===== config.mk =====
export PLATFORM = asap7
export DESIGN_NAME = unbalance_monitor
export DESIGN_NICKNAME = d
export VERILOG_FILES = /design/src/rtl/unbalance_monitor_pkg.sv /design/src/rtl/unbalance_monitor_seq_divider.sv /design/src/rtl/unbalance_monitor.sv
export SDC_FILE = /design/constraint.sdc
export NUM_CORES = 1
export LEC_CHECK = 0
export BUFFER_PORTS_ARGS = -buffer_cell BUFx2_ASAP7_75t_R
export CELL_PAD_IN_SITES_DETAIL_PLACEMENT = 0
export CELL_PAD_IN_SITES_GLOBAL_PLACEMENT = 1
export CORE_UTILIZATION = 40
export CORNER = TC
export DETAILED_ROUTE_END_ITERATION = 10
export HOLD_SLACK_MARGIN = 6.0
export PLACE_DENSITY = 0.71
export SLEW_MARGIN = 10
export SYNTH_ARGS = -nofsm -noshare
export SYNTH_HDL_FRONTEND = slang
export SYNTH_HIERARCHICAL = 1
export SYNTH_MINIMUM_KEEP_SIZE = 0
export SYNTH_SLANG_ARGS = --single-unit

===== constraint.sdc =====
# times in ps, capacitances in fF
create_clock -name clk -period 755 [get_ports clk]
set_clock_uncertainty 20 [all_clocks]
set_input_delay 37.75 -clock clk [delete_from_list [all_inputs] [get_ports clk]]
set_output_delay 37.75 -clock clk [all_outputs]
set_load 1 [all_outputs]

===== src/rtl/unbalance_monitor_pkg.sv =====
// rtl/unbalance_monitor_pkg.sv - shared constants, state encoding and width helper for the unbalance monitor
package unbalance_monitor_pkg;

  typedef enum logic [1:0] {
    ST_IDLE,
    ST_DIV_NEG,
    ST_DIV_ZERO,
    ST_CHECK
  } state_t;

  localparam int PCT_SCALE    = 100;
  localparam int PCT_MAX_DFLT = 255;

  // 100 < 2^7, so 100*amp needs seven extra bits over the amplitude width
  function automatic int qw_of(input int m);
    return m + 7;
  endfunction

endpackage


===== src/rtl/unbalance_monitor_seq_divider.sv =====
// rtl/unbalance_monitor_seq_divider.sv - restoring divider, one quotient bit per clock
module seq_divider #(
  parameter int NW = 21,
  parameter int DW = 14
) (
  input  logic          clk,
  input  logic          rst,
  input  logic          start,
  input  logic [NW-1:0] dividend,
  input  logic [DW-1:0] divisor,
  output logic          done,
  output logic [NW-1:0] quotient
);

  localparam int CW = $clog2(NW + 1);

  logic [DW:0]   rem;
  logic [NW-1:0] quo;
  logic [DW-1:0] dvs;
  logic [CW-1:0] cnt;
  logic          active;

  logic [DW:0]   rem_sh;
  logic [DW:0]   rem_diff;
  logic          fits;

  // dividend bits shift out of quo into the remainder as quotient bits shift in
  always_comb begin
    rem_sh   = {rem[DW-1:0], quo[NW-1]};
    fits     = (rem_sh >= {1'b0, dvs});
    rem_diff = rem_sh - {1'b0, dvs};
  end

  always_ff @(posedge clk or posedge rst) begin
    if (rst) begin
      rem    <= '0;
      quo    <= '0;
      dvs    <= '0;
      cnt    <= '0;
      active <= 1'b0;
      done   <= 1'b0;
    end else begin
      done <= 1'b0;
      if (start && !active) begin
        rem    <= '0;
        quo    <= dividend;
        dvs    <= divisor;
        cnt    <= CW'(NW);
        active <= 1'b1;
      end else if (active) begin
        rem <= fits ? rem_diff : rem_sh;
        quo <= {quo[NW-2:0], fits};
        cnt <= cnt - CW'(1);
        if (cnt == CW'(1)) begin
          active <= 1'b0;
          done   <= 1'b1;
        end
      end
    end
  end

  assign quotient = quo;

endmodule


===== src/rtl/unbalance_monitor.sv =====
// rtl/unbalance_monitor.sv - voltage unbalance factors with debounced hysteretic alarm
module unbalance_monitor
  import unbalance_monitor_pkg::*;
#(
  parameter int M       = 14,
  parameter int PCT_MAX = PCT_MAX_DFLT
) (
  input  logic         clk,
  input  logic         rst,
  input  logic         sample_en,
  input  logic [M-1:0] Vpos_amp,
  input  logic [M-1:0] Vneg_amp,
  input  logic [M-1:0] Vzero_amp,
  input  logic [7:0]   thr_pct,
  input  logic [7:0]   hyst_pct,
  input  logic [7:0]   hold_cnt,
  output logic [7:0]   vuf_pct,
  output logic [7:0]   zuf_pct,
  output logic         vuf_valid,
  output logic         alarm,
  output logic         busy,
  output logic         overrun
);

  localparam int QW = qw_of(M);

  state_t        state, state_nxt;
  logic [M-1:0]  pos_amp;
  logic [M-1:0]  zero_amp;
  logic [QW-1:0] q_neg;
  logic [7:0]    run_cnt;

  logic          div_start;
  logic [QW-1:0] div_dividend;
  logic [M-1:0]  div_divisor;
  logic          div_done;
  logic [QW-1:0] div_quo;

  logic [7:0]    vuf_new, zuf_new;
  logic [7:0]    h_eff, clr_lvl, run_inc;
  logic          hit;

  function automatic logic [7:0] sat_pct(input logic [QW-1:0] q);
    return (q > QW'(PCT_MAX)) ? 8'(PCT_MAX) : q[7:0];
  endfunction

  seq_divider #(.NW(QW), .DW(M)) u_div (
    .clk      (clk),
    .rst      (rst),
    .start    (div_start),
    .dividend (div_dividend),
    .divisor  (div_divisor),
    .done     (div_done),
    .quotient (div_quo)
  );

  always_ff @(posedge clk or posedge rst) begin
    if (rst) state <= ST_IDLE;
    else     state <= state_nxt;
  end

  // the neg division starts straight from the ports; the zero division from the latched copies
  always_comb begin
    state_nxt    = state;
    div_start    = 1'b0;
    div_dividend = '0;
    div_divisor  = '0;
    case (state)
      ST_IDLE: begin
        if (sample_en) begin
          state_nxt    = ST_DIV_NEG;
          div_start    = 1'b1;
          div_dividend = QW'(Vneg_amp) * QW'(PCT_SCALE);
          div_divisor  = Vpos_amp;
        end
      end
      ST_DIV_NEG: begin
        if (div_done) begin
          state_nxt    = ST_DIV_ZERO;
          div_start    = 1'b1;
          div_dividend = QW'(zero_amp) * QW'(PCT_SCALE);
          div_divisor  = pos_amp;
        end
      end
      ST_DIV_ZERO: begin
        if (div_done) state_nxt = ST_CHECK;
      end
      default: state_nxt = ST_IDLE;
    endcase
  end

  always_comb begin
    vuf_new = (pos_amp == '0) ? 8'(PCT_MAX) : sat_pct(q_neg);
    zuf_new = (pos_amp == '0) ? 8'(PCT_MAX) : sat_pct(div_quo);
    h_eff   = (hold_cnt == 8'd0) ? 8'd1 : hold_cnt;
    clr_lvl = (thr_pct > hyst_pct) ? (thr_pct - hyst_pct) : 8'd0;
    hit     = alarm ? (vuf_new < clr_lvl) : (vuf_new >= thr_pct);
    run_inc = (run_cnt == 8'hFF) ? 8'hFF : (run_cnt + 8'd1);
  end

  // results, alarm and the vuf_valid pulse all land on the edge that enters CHECK
  always_ff @(posedge clk or posedge rst) begin
    if (rst) begin
      pos_amp   <= '0;
      zero_amp  <= '0;
      q_neg     <= '0;
      run_cnt   <= '0;
      vuf_pct   <= '0;
      zuf_pct   <= '0;
      vuf_valid <= 1'b0;
      alarm     <= 1'b0;
      busy      <= 1'b0;
      overrun   <= 1'b0;
    end else begin
      vuf_valid <= 1'b0;
      if (state == ST_IDLE && sample_en) begin
        pos_amp  <= Vpos_amp;
        zero_amp <= Vzero_amp;
        busy     <= 1'b1;
      end
      if (sample_en && busy) overrun <= 1'b1;
      if (state == ST_DIV_NEG && div_done) q_neg <= div_quo;
      if (state == ST_DIV_ZERO && div_done) begin
        vuf_pct   <= vuf_new;
        zuf_pct   <= zuf_new;
        vuf_valid <= 1'b1;
        busy      <= 1'b0;
        if (!hit) begin
          run_cnt <= 8'd0;
        end else if (run_inc >= h_eff) begin
          alarm   <= ~alarm;
          run_cnt <= 8'd0;
        end else begin
          run_cnt <= run_inc;
        end
      end
    end
  end

endmodule


===== asap7_excerpts/config.mk =====
# Excerpt of asap7/config.mk
# A value set with ?= is a default, which the design's own settings replace.
export DONT_USE_CELLS          = *x1p*_ASAP7* *xp*_ASAP7*
export DONT_USE_CELLS          += SDF* ICG*
export IO_PLACER_H             ?= M4
export IO_PLACER_V             ?= M5
export PLACE_DENSITY ?= 0.60
export MIN_ROUTING_LAYER       ?= M2
export MIN_CLK_ROUTING_LAYER   ?= M4
export MAX_ROUTING_LAYER       ?= M7

===== asap7_excerpts/tech.lef =====
# Excerpt of asap7/lef/asap7_tech_1x_201209.lef
LAYER M2
  TYPE ROUTING ;
  DIRECTION HORIZONTAL ;
  WIDTH 0.018 ;
  PITCH 0.045 0.036 ;
END M2
LAYER M3
  TYPE ROUTING ;
  DIRECTION VERTICAL ;
  PITCH 0.036 ;
  WIDTH 0.018 ;
END M3
LAYER M4
  TYPE ROUTING ;
  DIRECTION HORIZONTAL ;
  PITCH 0.048 ;
  WIDTH 0.024 ;
END M4
LAYER M5
  TYPE ROUTING ;
  DIRECTION VERTICAL ;
  PITCH 0.048 ;
  WIDTH 0.024 ;
END M5
LAYER M6
  TYPE ROUTING ;
  DIRECTION HORIZONTAL ;
  PITCH 0.064 ;
  WIDTH 0.032 ;
END M6
LAYER M7
  TYPE ROUTING ;
  DIRECTION VERTICAL ;
  PITCH 0.064 ;
  WIDTH 0.032 ;
  TYPE ROUTING ;
  DIRECTION VERTICAL ;
END M7
# Excerpt of asap7/lef/asap7sc7p5t_28_R_1x_220121a.lef
SITE asap7sc7p5t
  CLASS CORE ;
  SIZE 0.054 BY 0.270 ;
END asap7sc7p5t

===== asap7_excerpts/setRC.tcl =====
# Excerpt of asap7/setRC.tcl
# Resistance in kohm and capacitance in fF, per um of wire. Final timing uses extracted values instead.
set_layer_rc -layer M2 -resistance 4.62311E-02 -capacitance 1.84542E-01
set_layer_rc -layer M3 -resistance 3.63251E-02 -capacitance 1.53955E-01
set_layer_rc -layer M4 -resistance 2.03083E-02 -capacitance 1.89434E-01
set_layer_rc -layer M5 -resistance 1.93005E-02 -capacitance 1.71593E-01
set_layer_rc -layer M6 -resistance 1.18619E-02 -capacitance 1.76146E-01
set_layer_rc -layer M7 -resistance 1.25311E-02 -capacitance 1.47030E-01
set_wire_rc -signal -resistance 3.23151E-02 -capacitance 1.73323E-01
set_wire_rc -clock -resistance 5.13971E-02 -capacitance 1.44549E-01

===== asap7_excerpts/cells.lib =====
/* Parts of the Liberty data used for synthesis and timing (excerpt, values as in the source).
   Cells: for some kinds of gate, the type with the most total area after synthesis. Some cells of
   the worst setup path after synthesis are included. Delay tables are given for some arcs of that
   path. The other tables are samples, cut to their first index points. All files have the units and
   conditions of the first. Other cells, attributes and tables are omitted. */
/* asap7/lib/NLDM/asap7sc7p5t_OA_RVT_TT_nldm_211120.lib.gz */
library (asap7sc7p5t_OA_RVT_TT_nldm_211120) {
  delay_model : table_lookup;
  capacitive_load_unit (1,ff);
  leakage_power_unit : "1pW";
  time_unit : "1ps";
  voltage_unit : "1V";
  input_threshold_pct_fall : 50;
  input_threshold_pct_rise : 50;
  nom_temperature : 25;
  nom_voltage : 0.7;
  output_threshold_pct_fall : 50;
  output_threshold_pct_rise : 50;
  slew_lower_threshold_pct_fall : 10;
  slew_lower_threshold_pct_rise : 10;
  slew_upper_threshold_pct_fall : 90;
  slew_upper_threshold_pct_rise : 90;
  operating_conditions (PVT_0P7V_25C) {
    process : 1;
    temperature : 25;
    voltage : 0.7;
  }
  cell (OA21x2_ASAP7_75t_R) {
    area : 0.10206;
    leakage_power () {
      value : 177.822;
    }
    pin (Y) {
      direction : output;
      function : "(A1 * B) + (A2 * B)";
      max_capacitance : 92.16;
    }
    pin (A1) {
      direction : input;
      capacitance : 0.554684;
    }
    pin (A2) {
      direction : input;
      capacitance : 0.584891;
    }
    pin (B) {
      direction : input;
      capacitance : 0.572654;
    }
  }
}
/* asap7/lib/NLDM/asap7sc7p5t_SEQ_RVT_TT_nldm_220123.lib */
library (asap7sc7p5t_SEQ_RVT_TT_nldm_220123) {
  power_lut_template (passive_power_template_7x1) {
    variable_1 : input_transition_time;
  }
  cell (DFFASRHQNx1_ASAP7_75t_R) {
    area : 0.37908;
    leakage_power () {
      value : 288.555;
    }
    pin (QN) {
      direction : output;
      function : "IQN";
      max_capacitance : 46.08;
    }
    pin (CLK) {
      direction : input;
      capacitance : 0.462899;
      internal_power () {
        when : "(!D * !RESETN * !SETN * !QN)";
        rise_power (passive_power_template_7x1) {
          index_1 ("5, 10, 20");
          values ( \
            "0.267014, 0.264108, 0.259228" \
          );
        }
      }
    }
    pin (D) {
      direction : input;
      capacitance : 0.561679;
    }
    pin (RESETN) {
      direction : input;
      capacitance : 0.73979;
    }
    pin (SETN) {
      direction : input;
      capacitance : 1.07945;
    }
    ff (IQN,IQNN) {
      clear : "!SETN";
      clocked_on : "CLK";
      next_state : "!D";
      preset : "!RESETN";
    }
  }
}
/* asap7/lib/NLDM/asap7sc7p5t_SIMPLE_RVT_TT_nldm_211120.lib.gz */
library (asap7sc7p5t_SIMPLE_RVT_TT_nldm_211120) {
  lu_table_template (delay_template_7x7_x1) {
    variable_1 : input_net_transition;
    variable_2 : total_output_net_capacitance;
  }
  cell (AND4x1_ASAP7_75t_R) {
    area : 0.10206;
    pin (Y) {
      direction : output;
      function : "(A * B * C * D)";
      max_capacitance : 46.08;
      timing () {
        related_pin : "A";
        timing_sense : positive_unate;
        timing_type : combinational;
        cell_fall (delay_template_7x7_x1) {
          index_1 ("5, 10, 20, 40, 80, 160, 320");
          index_2 ("0.72, 1.44, 2.88, 5.76, 11.52, 23.04, 46.08");
          values ( \
            "14.0248, 16.6808, 21.5421, 30.9538, 49.6513, 86.9643, 161.563", \
            "15.8828, 18.5594, 23.438, 32.8381, 51.5241, 88.8373, 163.44", \
            "19.2464, 21.9244, 26.8142, 36.2193, 54.9126, 92.2369, 166.827", \
            "23.9069, 26.7609, 31.7755, 41.256, 59.9244, 97.2911, 171.897", \
            "30.2835, 33.293, 38.4223, 47.998, 66.8123, 104.035, 178.616", \
            "38.323, 41.6614, 47.0789, 56.7233, 75.4265, 112.893, 187.542", \
            "48.457, 52.3113, 58.2418, 68.2766, 86.9692, 124.333, 199.146" \
          );
        }
      }
    }
    pin (A) {
      direction : input;
      capacitance : 0.59462;
    }
    pin (B) {
      direction : input;
      capacitance : 0.552521;
    }
    pin (C) {
      direction : input;
      capacitance : 0.549304;
    }
    pin (D) {
      direction : input;
      capacitance : 0.567779;
    }
  }
  cell (NAND2x1_ASAP7_75t_R) {
    area : 0.08748;
    leakage_power () {
      value : 91.2355;
    }
    pin (Y) {
      direction : output;
      function : "(!A) + (!B)";
      max_capacitance : 46.08;
      timing () {
        related_pin : "B";
        timing_sense : negative_unate;
        timing_type : combinational;
        cell_fall (delay_template_7x7_x1) {
          index_1 ("5, 10, 20, 40, 80, 160, 320");
          index_2 ("0.72, 1.44, 2.88, 5.76, 11.52, 23.04, 46.08");
          values ( \
            "6.5223, 8.65977, 12.8212, 21.0656, 37.5115, 70.413, 136.198", \
            "8.14373, 10.2745, 14.4145, 22.6994, 39.1016, 72.107, 137.834", \
            "10.2158, 13.1088, 17.7457, 25.9856, 42.3784, 75.3163, 141.036", \
            "12.9037, 16.8992, 23.1671, 32.7547, 49.335, 82.1571, 147.899", \
            "15.9811, 21.3879, 30.0204, 43.0511, 62.8081, 95.4389, 161.352", \
            "19.2702, 26.6206, 38.4652, 56.308, 82.4591, 122.475, 188.335", \
            "21.6028, 31.7518, 47.6553, 72.2157, 108.6, 161.703, 241.635" \
          );
        }
      }
    }
    pin (A) {
      direction : input;
      capacitance : 0.990183;
    }
    pin (B) {
      direction : input;
      capacitance : 0.990331;
    }
  }
  cell (XNOR2x2_ASAP7_75t_R) {
    area : 0.16038;
    leakage_power () {
      value : 236.537;
    }
    pin (Y) {
      direction : output;
      function : "(A * B) + (!A * !B)";
      max_capacitance : 92.16;
    }
    pin (A) {
      direction : input;
      capacitance : 0.972655;
    }
    pin (B) {
      direction : input;
      capacitance : 0.940348;
    }
  }
}

---- The excerpt's cells in the synthesized netlist ----
cells by type
  cell type         number  total area (um^2)
  DFFASRHQNx1       135     51.176
  XNOR2x2           77      12.349
  NAND2x1           134     11.722
  OA21x2            97      9.900
  AND4x1            15      1.531
  other types (46)  871     84.724
  total             1329    171.402

---- Worst setup path after synthesis, arc by arc ----
Ideal clock, no wire load.
launch
  path type ............................... register -> register
  clock arrival at the launching flip-flop .. 0.0 ps
arcs
  cell type    timing arc  edge in and out  input slew (ps)  fanout  load (fF)  arc delay (ps)  output arrival (ps)
  DFFASRHQNx1  CLK->QN     rise->fall       0.0              6       4.34       72.3            72.3
  INVx1        A->Y        fall->rise       47.4             7       4.90       38.9            111.2
  AO21x1       B->Y        rise->rise       51.4             2       1.04       25.6            136.9
  AND2x2       A->Y        rise->rise       13.8             1       0.94       20.5            157.3
  XNOR2x2      B->Y        rise->fall       9.8              1       2.00       36.9            194.3
  FAx1         B->CON      fall->rise       14.0             2       1.58       30.3            224.6
  INVx1        A->Y        rise->fall       47.6             3       2.56       24.6            249.2
  AND4x1       A->Y        fall->fall       27.7             1       0.48       20.1            269.3
  AO221x1      C->Y        fall->fall       7.5              1       0.59       29.3            298.6
  OA33x2       B3->Y       fall->fall       11.3             2       1.93       39.1            337.7
  MAJx2        C->Y        fall->fall       18.8             1       0.96       30.1            367.7
  MAJx2        C->Y        fall->fall       11.1             3       2.44       31.5            399.2
  AO211x2      A1->Y       fall->fall       15.9             1       0.55       24.0            423.3
  OR3x1        B->Y        fall->fall       7.7              2       1.28       30.8            454.1
  XNOR2x2      B->Y        fall->fall       15.8             1       1.21       28.2            482.3
  OAI22x1      A2->Y       fall->rise       11.2             1       0.99       13.2            495.5
  NAND2x1      B->Y        rise->fall       26.5             1       0.39       9.6             505.1
  OA211x2      B->Y        fall->fall       10.7             1       1.13       36.2            541.3
  AOI21x1      B->Y        fall->rise       14.5             1       0.56       12.5            553.7
at the end point
  arrival ................................. 553.7 ps
  required time ........................... 709.5 ps
  path slack .............................. 155.8 ps

==> results_dict.tcl <==
set metrics [dict create \
    m3_length_mm 1.798 \
    num_io_pins 89 \
    synth_warnings 33 \
    root_buffer "BUFx4" \
    maxCapViolations 0 \
    regArea_sq_um 51.18 \
    insertion_delay_ps 88 \
    setup_violations 0 \
    max_freq_mhz 1578 \
    grt_pass1_wl_mm 5.737 \
    netlist_area_sq_um 171.4 \
    antenna_left 0 \
    route.detailed.drc 0 \
    async_flop_share_pct 100.0 \
    clock_sinks 135 \
    gp_congestion 0.5612 \
    place_area_sq_um 183.0 \
    final_common_cell "BUFx2" \
    vias_per_cell 7.233 \
    drt_iter0_drc 320 \
    finalCritPeriodShare_pct 83.93 \
    ys_dominant_reg_cell "DFFASRHQNx1" \
    rsz0062_at_grt "no" \
    multi_input_area_sq_um 107.0 \
    hold_class "in2async" \
    cts_setup_buffers 0 \
    power_leakage_uw 0.1439 \
    synth.distinct_cells 51 \
    area_growth_pct 13.96 \
    cts_tree "done" \
    grtUsageTotal_pct 8.521 \
    finalPower_uw 1973 \
    critPathLaunchType "register" \
    synth-seq-cells 135 \
    grt_max_degree 57 \
    core_area_sq_um 423.3 \
    gr-total-overflow 0 \
    synthXorXnorAreaFrac_pct 11.71 \
    grt_pass1_vias 11760 \
    syn_inst 1329 \
    dieArea_sq_um 515.3 \
    min_period_ps 633.6 \
    die_w_um 22.70 \
    powerDensity_mw_per_mm2 10100 \
    wl_m4_um 217 \
    die_h_um 22.70 \
    worstPathMaxFanout 7 \
    numCtsBuffers 17 \
    row_count 76 \
    clk_path_buf_depth 2 \
    syn_area_per_cell_sq_um 0.1290 \
    n_antenna_cell 0 \
    vias 12730 \
    drt_wl_total_mm 3.572 \
    fillerInstances 2258 \
    endpoint_kind "register" \
    layout_common_cells "BUFx2 (178), INVx1 (156), DFFASRHQNx1 (135), TIEHIx1 (135), NAND2x1 (134)" \
    slew_headroom_pct 17.66 \
    htreeDepth 4 \
    design_area_sq_um 195.3 \
    outcome "complete, no violations" \
    critPathKind "reg2reg" \
    clkTransAtPathRegs_ps 17 \
    nets 1668 \
    hold_violations 0 \
    hpwl_mm 2.660 \
    crit_arrival_ps 676 \
    tightest_slew_ps 263.5 \
    drive_above_1_share_pct 41.79 \
    vdd_drop_max_mv 4.195 \
    drt-wirelength-per-cell_um 2.030 \
    synth_adder_area_share_pct 3.539 \
    final.setup.tns_ps 0 \
    wl_m2_mm 1.496 \
    synth-seq-area-share_pct 29.86 \
    synth_compound_area_share_pct 25.48 \
    synth_comb_area_leader "compound AO/OA/AOI/OAI gates" \
    first_pass_iters 4 \
    start_util_pct 40.49 \
    cp_data_required_time_ps 798 \
    synth_simple_gate_area_share_pct 21.70 \
    port_buffers 88 \
    slew_viol_final 0 \
]
-- metrics by stage --
stage	setup WS, ps	std cells	hold WS [ps]	util (%)
after floorplan	155.8	1463	35.07	-
after global placement	132.7	1638	38.17	43.24
after detailed placement	127.1	1638	38.83	43.24
after CTS	121.3	1759	7.908	46.13
after global routing	100.5	1760	6.238	46.15
final	121.4	1760	9.635	46.15
-- final timing paths --
| path | startpoint | endpoint | slack, ps | depth (start not counted) |
|---|---|---|---|---|
| worst max-delay path | zero_amp[2] | u_div/quotient[18] | 121 | 18 |
| worst min-delay path | rst | run_cnt[0] | 10 | 4 |
| worst max register to register | zero_amp[2] | u_div/quotient[18] | 121 | 18 |
| worst min register to register | u_div/quotient[0] | u_div/quotient[1] | 33 | 1 |
| max in group asynchronous | rst | q_neg[11] | 564 | 5 |
| min in group clk | Vpos_amp[9] | u_div/dvs[9] | 12 | 5 |
-- cell usage after synthesis, drive strengths merged (2+ instances only) --
cell / count / area (sq um)
AO221: 13 / 1.895
AO32: 43 / 5.016
OR3: 44 / 3.849
OR2: 54 / 4.724
BUF: 74 / 5.919
OR4: 11 / 1.137
AND2: 65 / 5.745
NOR3: 3 / 0.4811
NAND3: 9 / 1.443
OA21: 97 / 9.900
MAJ: 40 / 5.249
TIEHI: 2 / 0.08748
OA211: 41 / 4.782
AO222: 4 / 0.6998
FA: 4 / 0.8165
XNOR2: 79 / 12.70
DFFASRHQN: 135 / 51.18
OAI21: 17 / 1.983
OA31: 5 / 1.094
AO21: 71 / 6.226
NOR2: 27 / 2.362
AOI21: 34 / 3.966
AO22: 10 / 1.312
OA22: 11 / 1.604
INV: 162 / 7.173
AND3: 40 / 3.499
XOR2: 46 / 7.377
AOI211: 6 / 1.050
AOI22: 4 / 0.5832
OAI22: 16 / 2.333
OR5: 5 / 0.5832
NAND2: 134 / 11.72
AND4: 15 / 1.531
-- worst max-delay path: stages (launching register included) --
cell and delay [ps]:
DFFASRHQNx1 80, INVx1 46, AO21x1 28, AND2x2 21
XNOR2x2 37, FAx1 32, INVx1 26, AND4x1 21
AO221x1 30, OA33x2 40, MAJx2 30, MAJx2 33
AO211x2 25, OR3x1 32, XNOR2x2 29, OAI22x1 13
NAND2x1 11, OA211x2 40, AOI21x1 13
-- cell families (layout without fill, tap and decap cells) --
family                   Yosys count  after routing
AND/OR/NAND/NOR                  408            408
other                              3            137
flip-flops                       135            135
AO/OA/AOI/OAI                    378            378
buffers and inverters            236            381
adder cells (fa/ha/maj)           44             44
XOR/XNOR                         125            125
-- power breakdown --
part	switching [uW]	leakage, uW	internal [uW]
Sequential	130	0.0242	345
Clock	101	0.00730	113
Combinational	575	0.112	708
-- registers in the layout, indices dropped and copies added, names as in the netlist, 2 cells and up --
| signal | count |
|---|---|
| q_neg | 21 |
| u_div/quotient | 21 |
| pos_amp | 14 |
| u_div/dvs | 14 |
| u_div/rem | 14 |
| zero_amp | 14 |
| run_cnt | 8 |
| vuf_pct | 8 |
| zuf_pct | 8 |
| u_div/cnt | 5 |
| state | 2 |
-- per-layer routing --
metal | share of wire, % | GRT usage (%) | up-vias
M6 | 0 | 0 | 0
M4 | 6.1 | 1.868 | 63
M1 | - | - | 4957
M7 | 0 | 0 | -
M3 | 50 | 17.74 | 510
M5 | 1.7 | 1.403 | 0
M2 | 42 | 20.37 | 7200
-- cell type report --
type | count | share of cell area, %
Clock inverter | 13 | 1.030
Clock buffer | 19 | 1.918
Tap cell | 152 | 2.269
Timing Repair Buffer | 187 | 7.046
Multi-Input combinational cell | 955 | 54.78
Tie cell | 137 | 3.068
Inverter | 162 | 3.687
Sequential cell | 135 | 26.20
-- repair_timing --
action | in CTS | in global routing
gates resized for setup | 0 | 0
hold endpoints to repair | 139 | 1
hold buffers | 89 | 1
(Power assumes the default switching activity.)
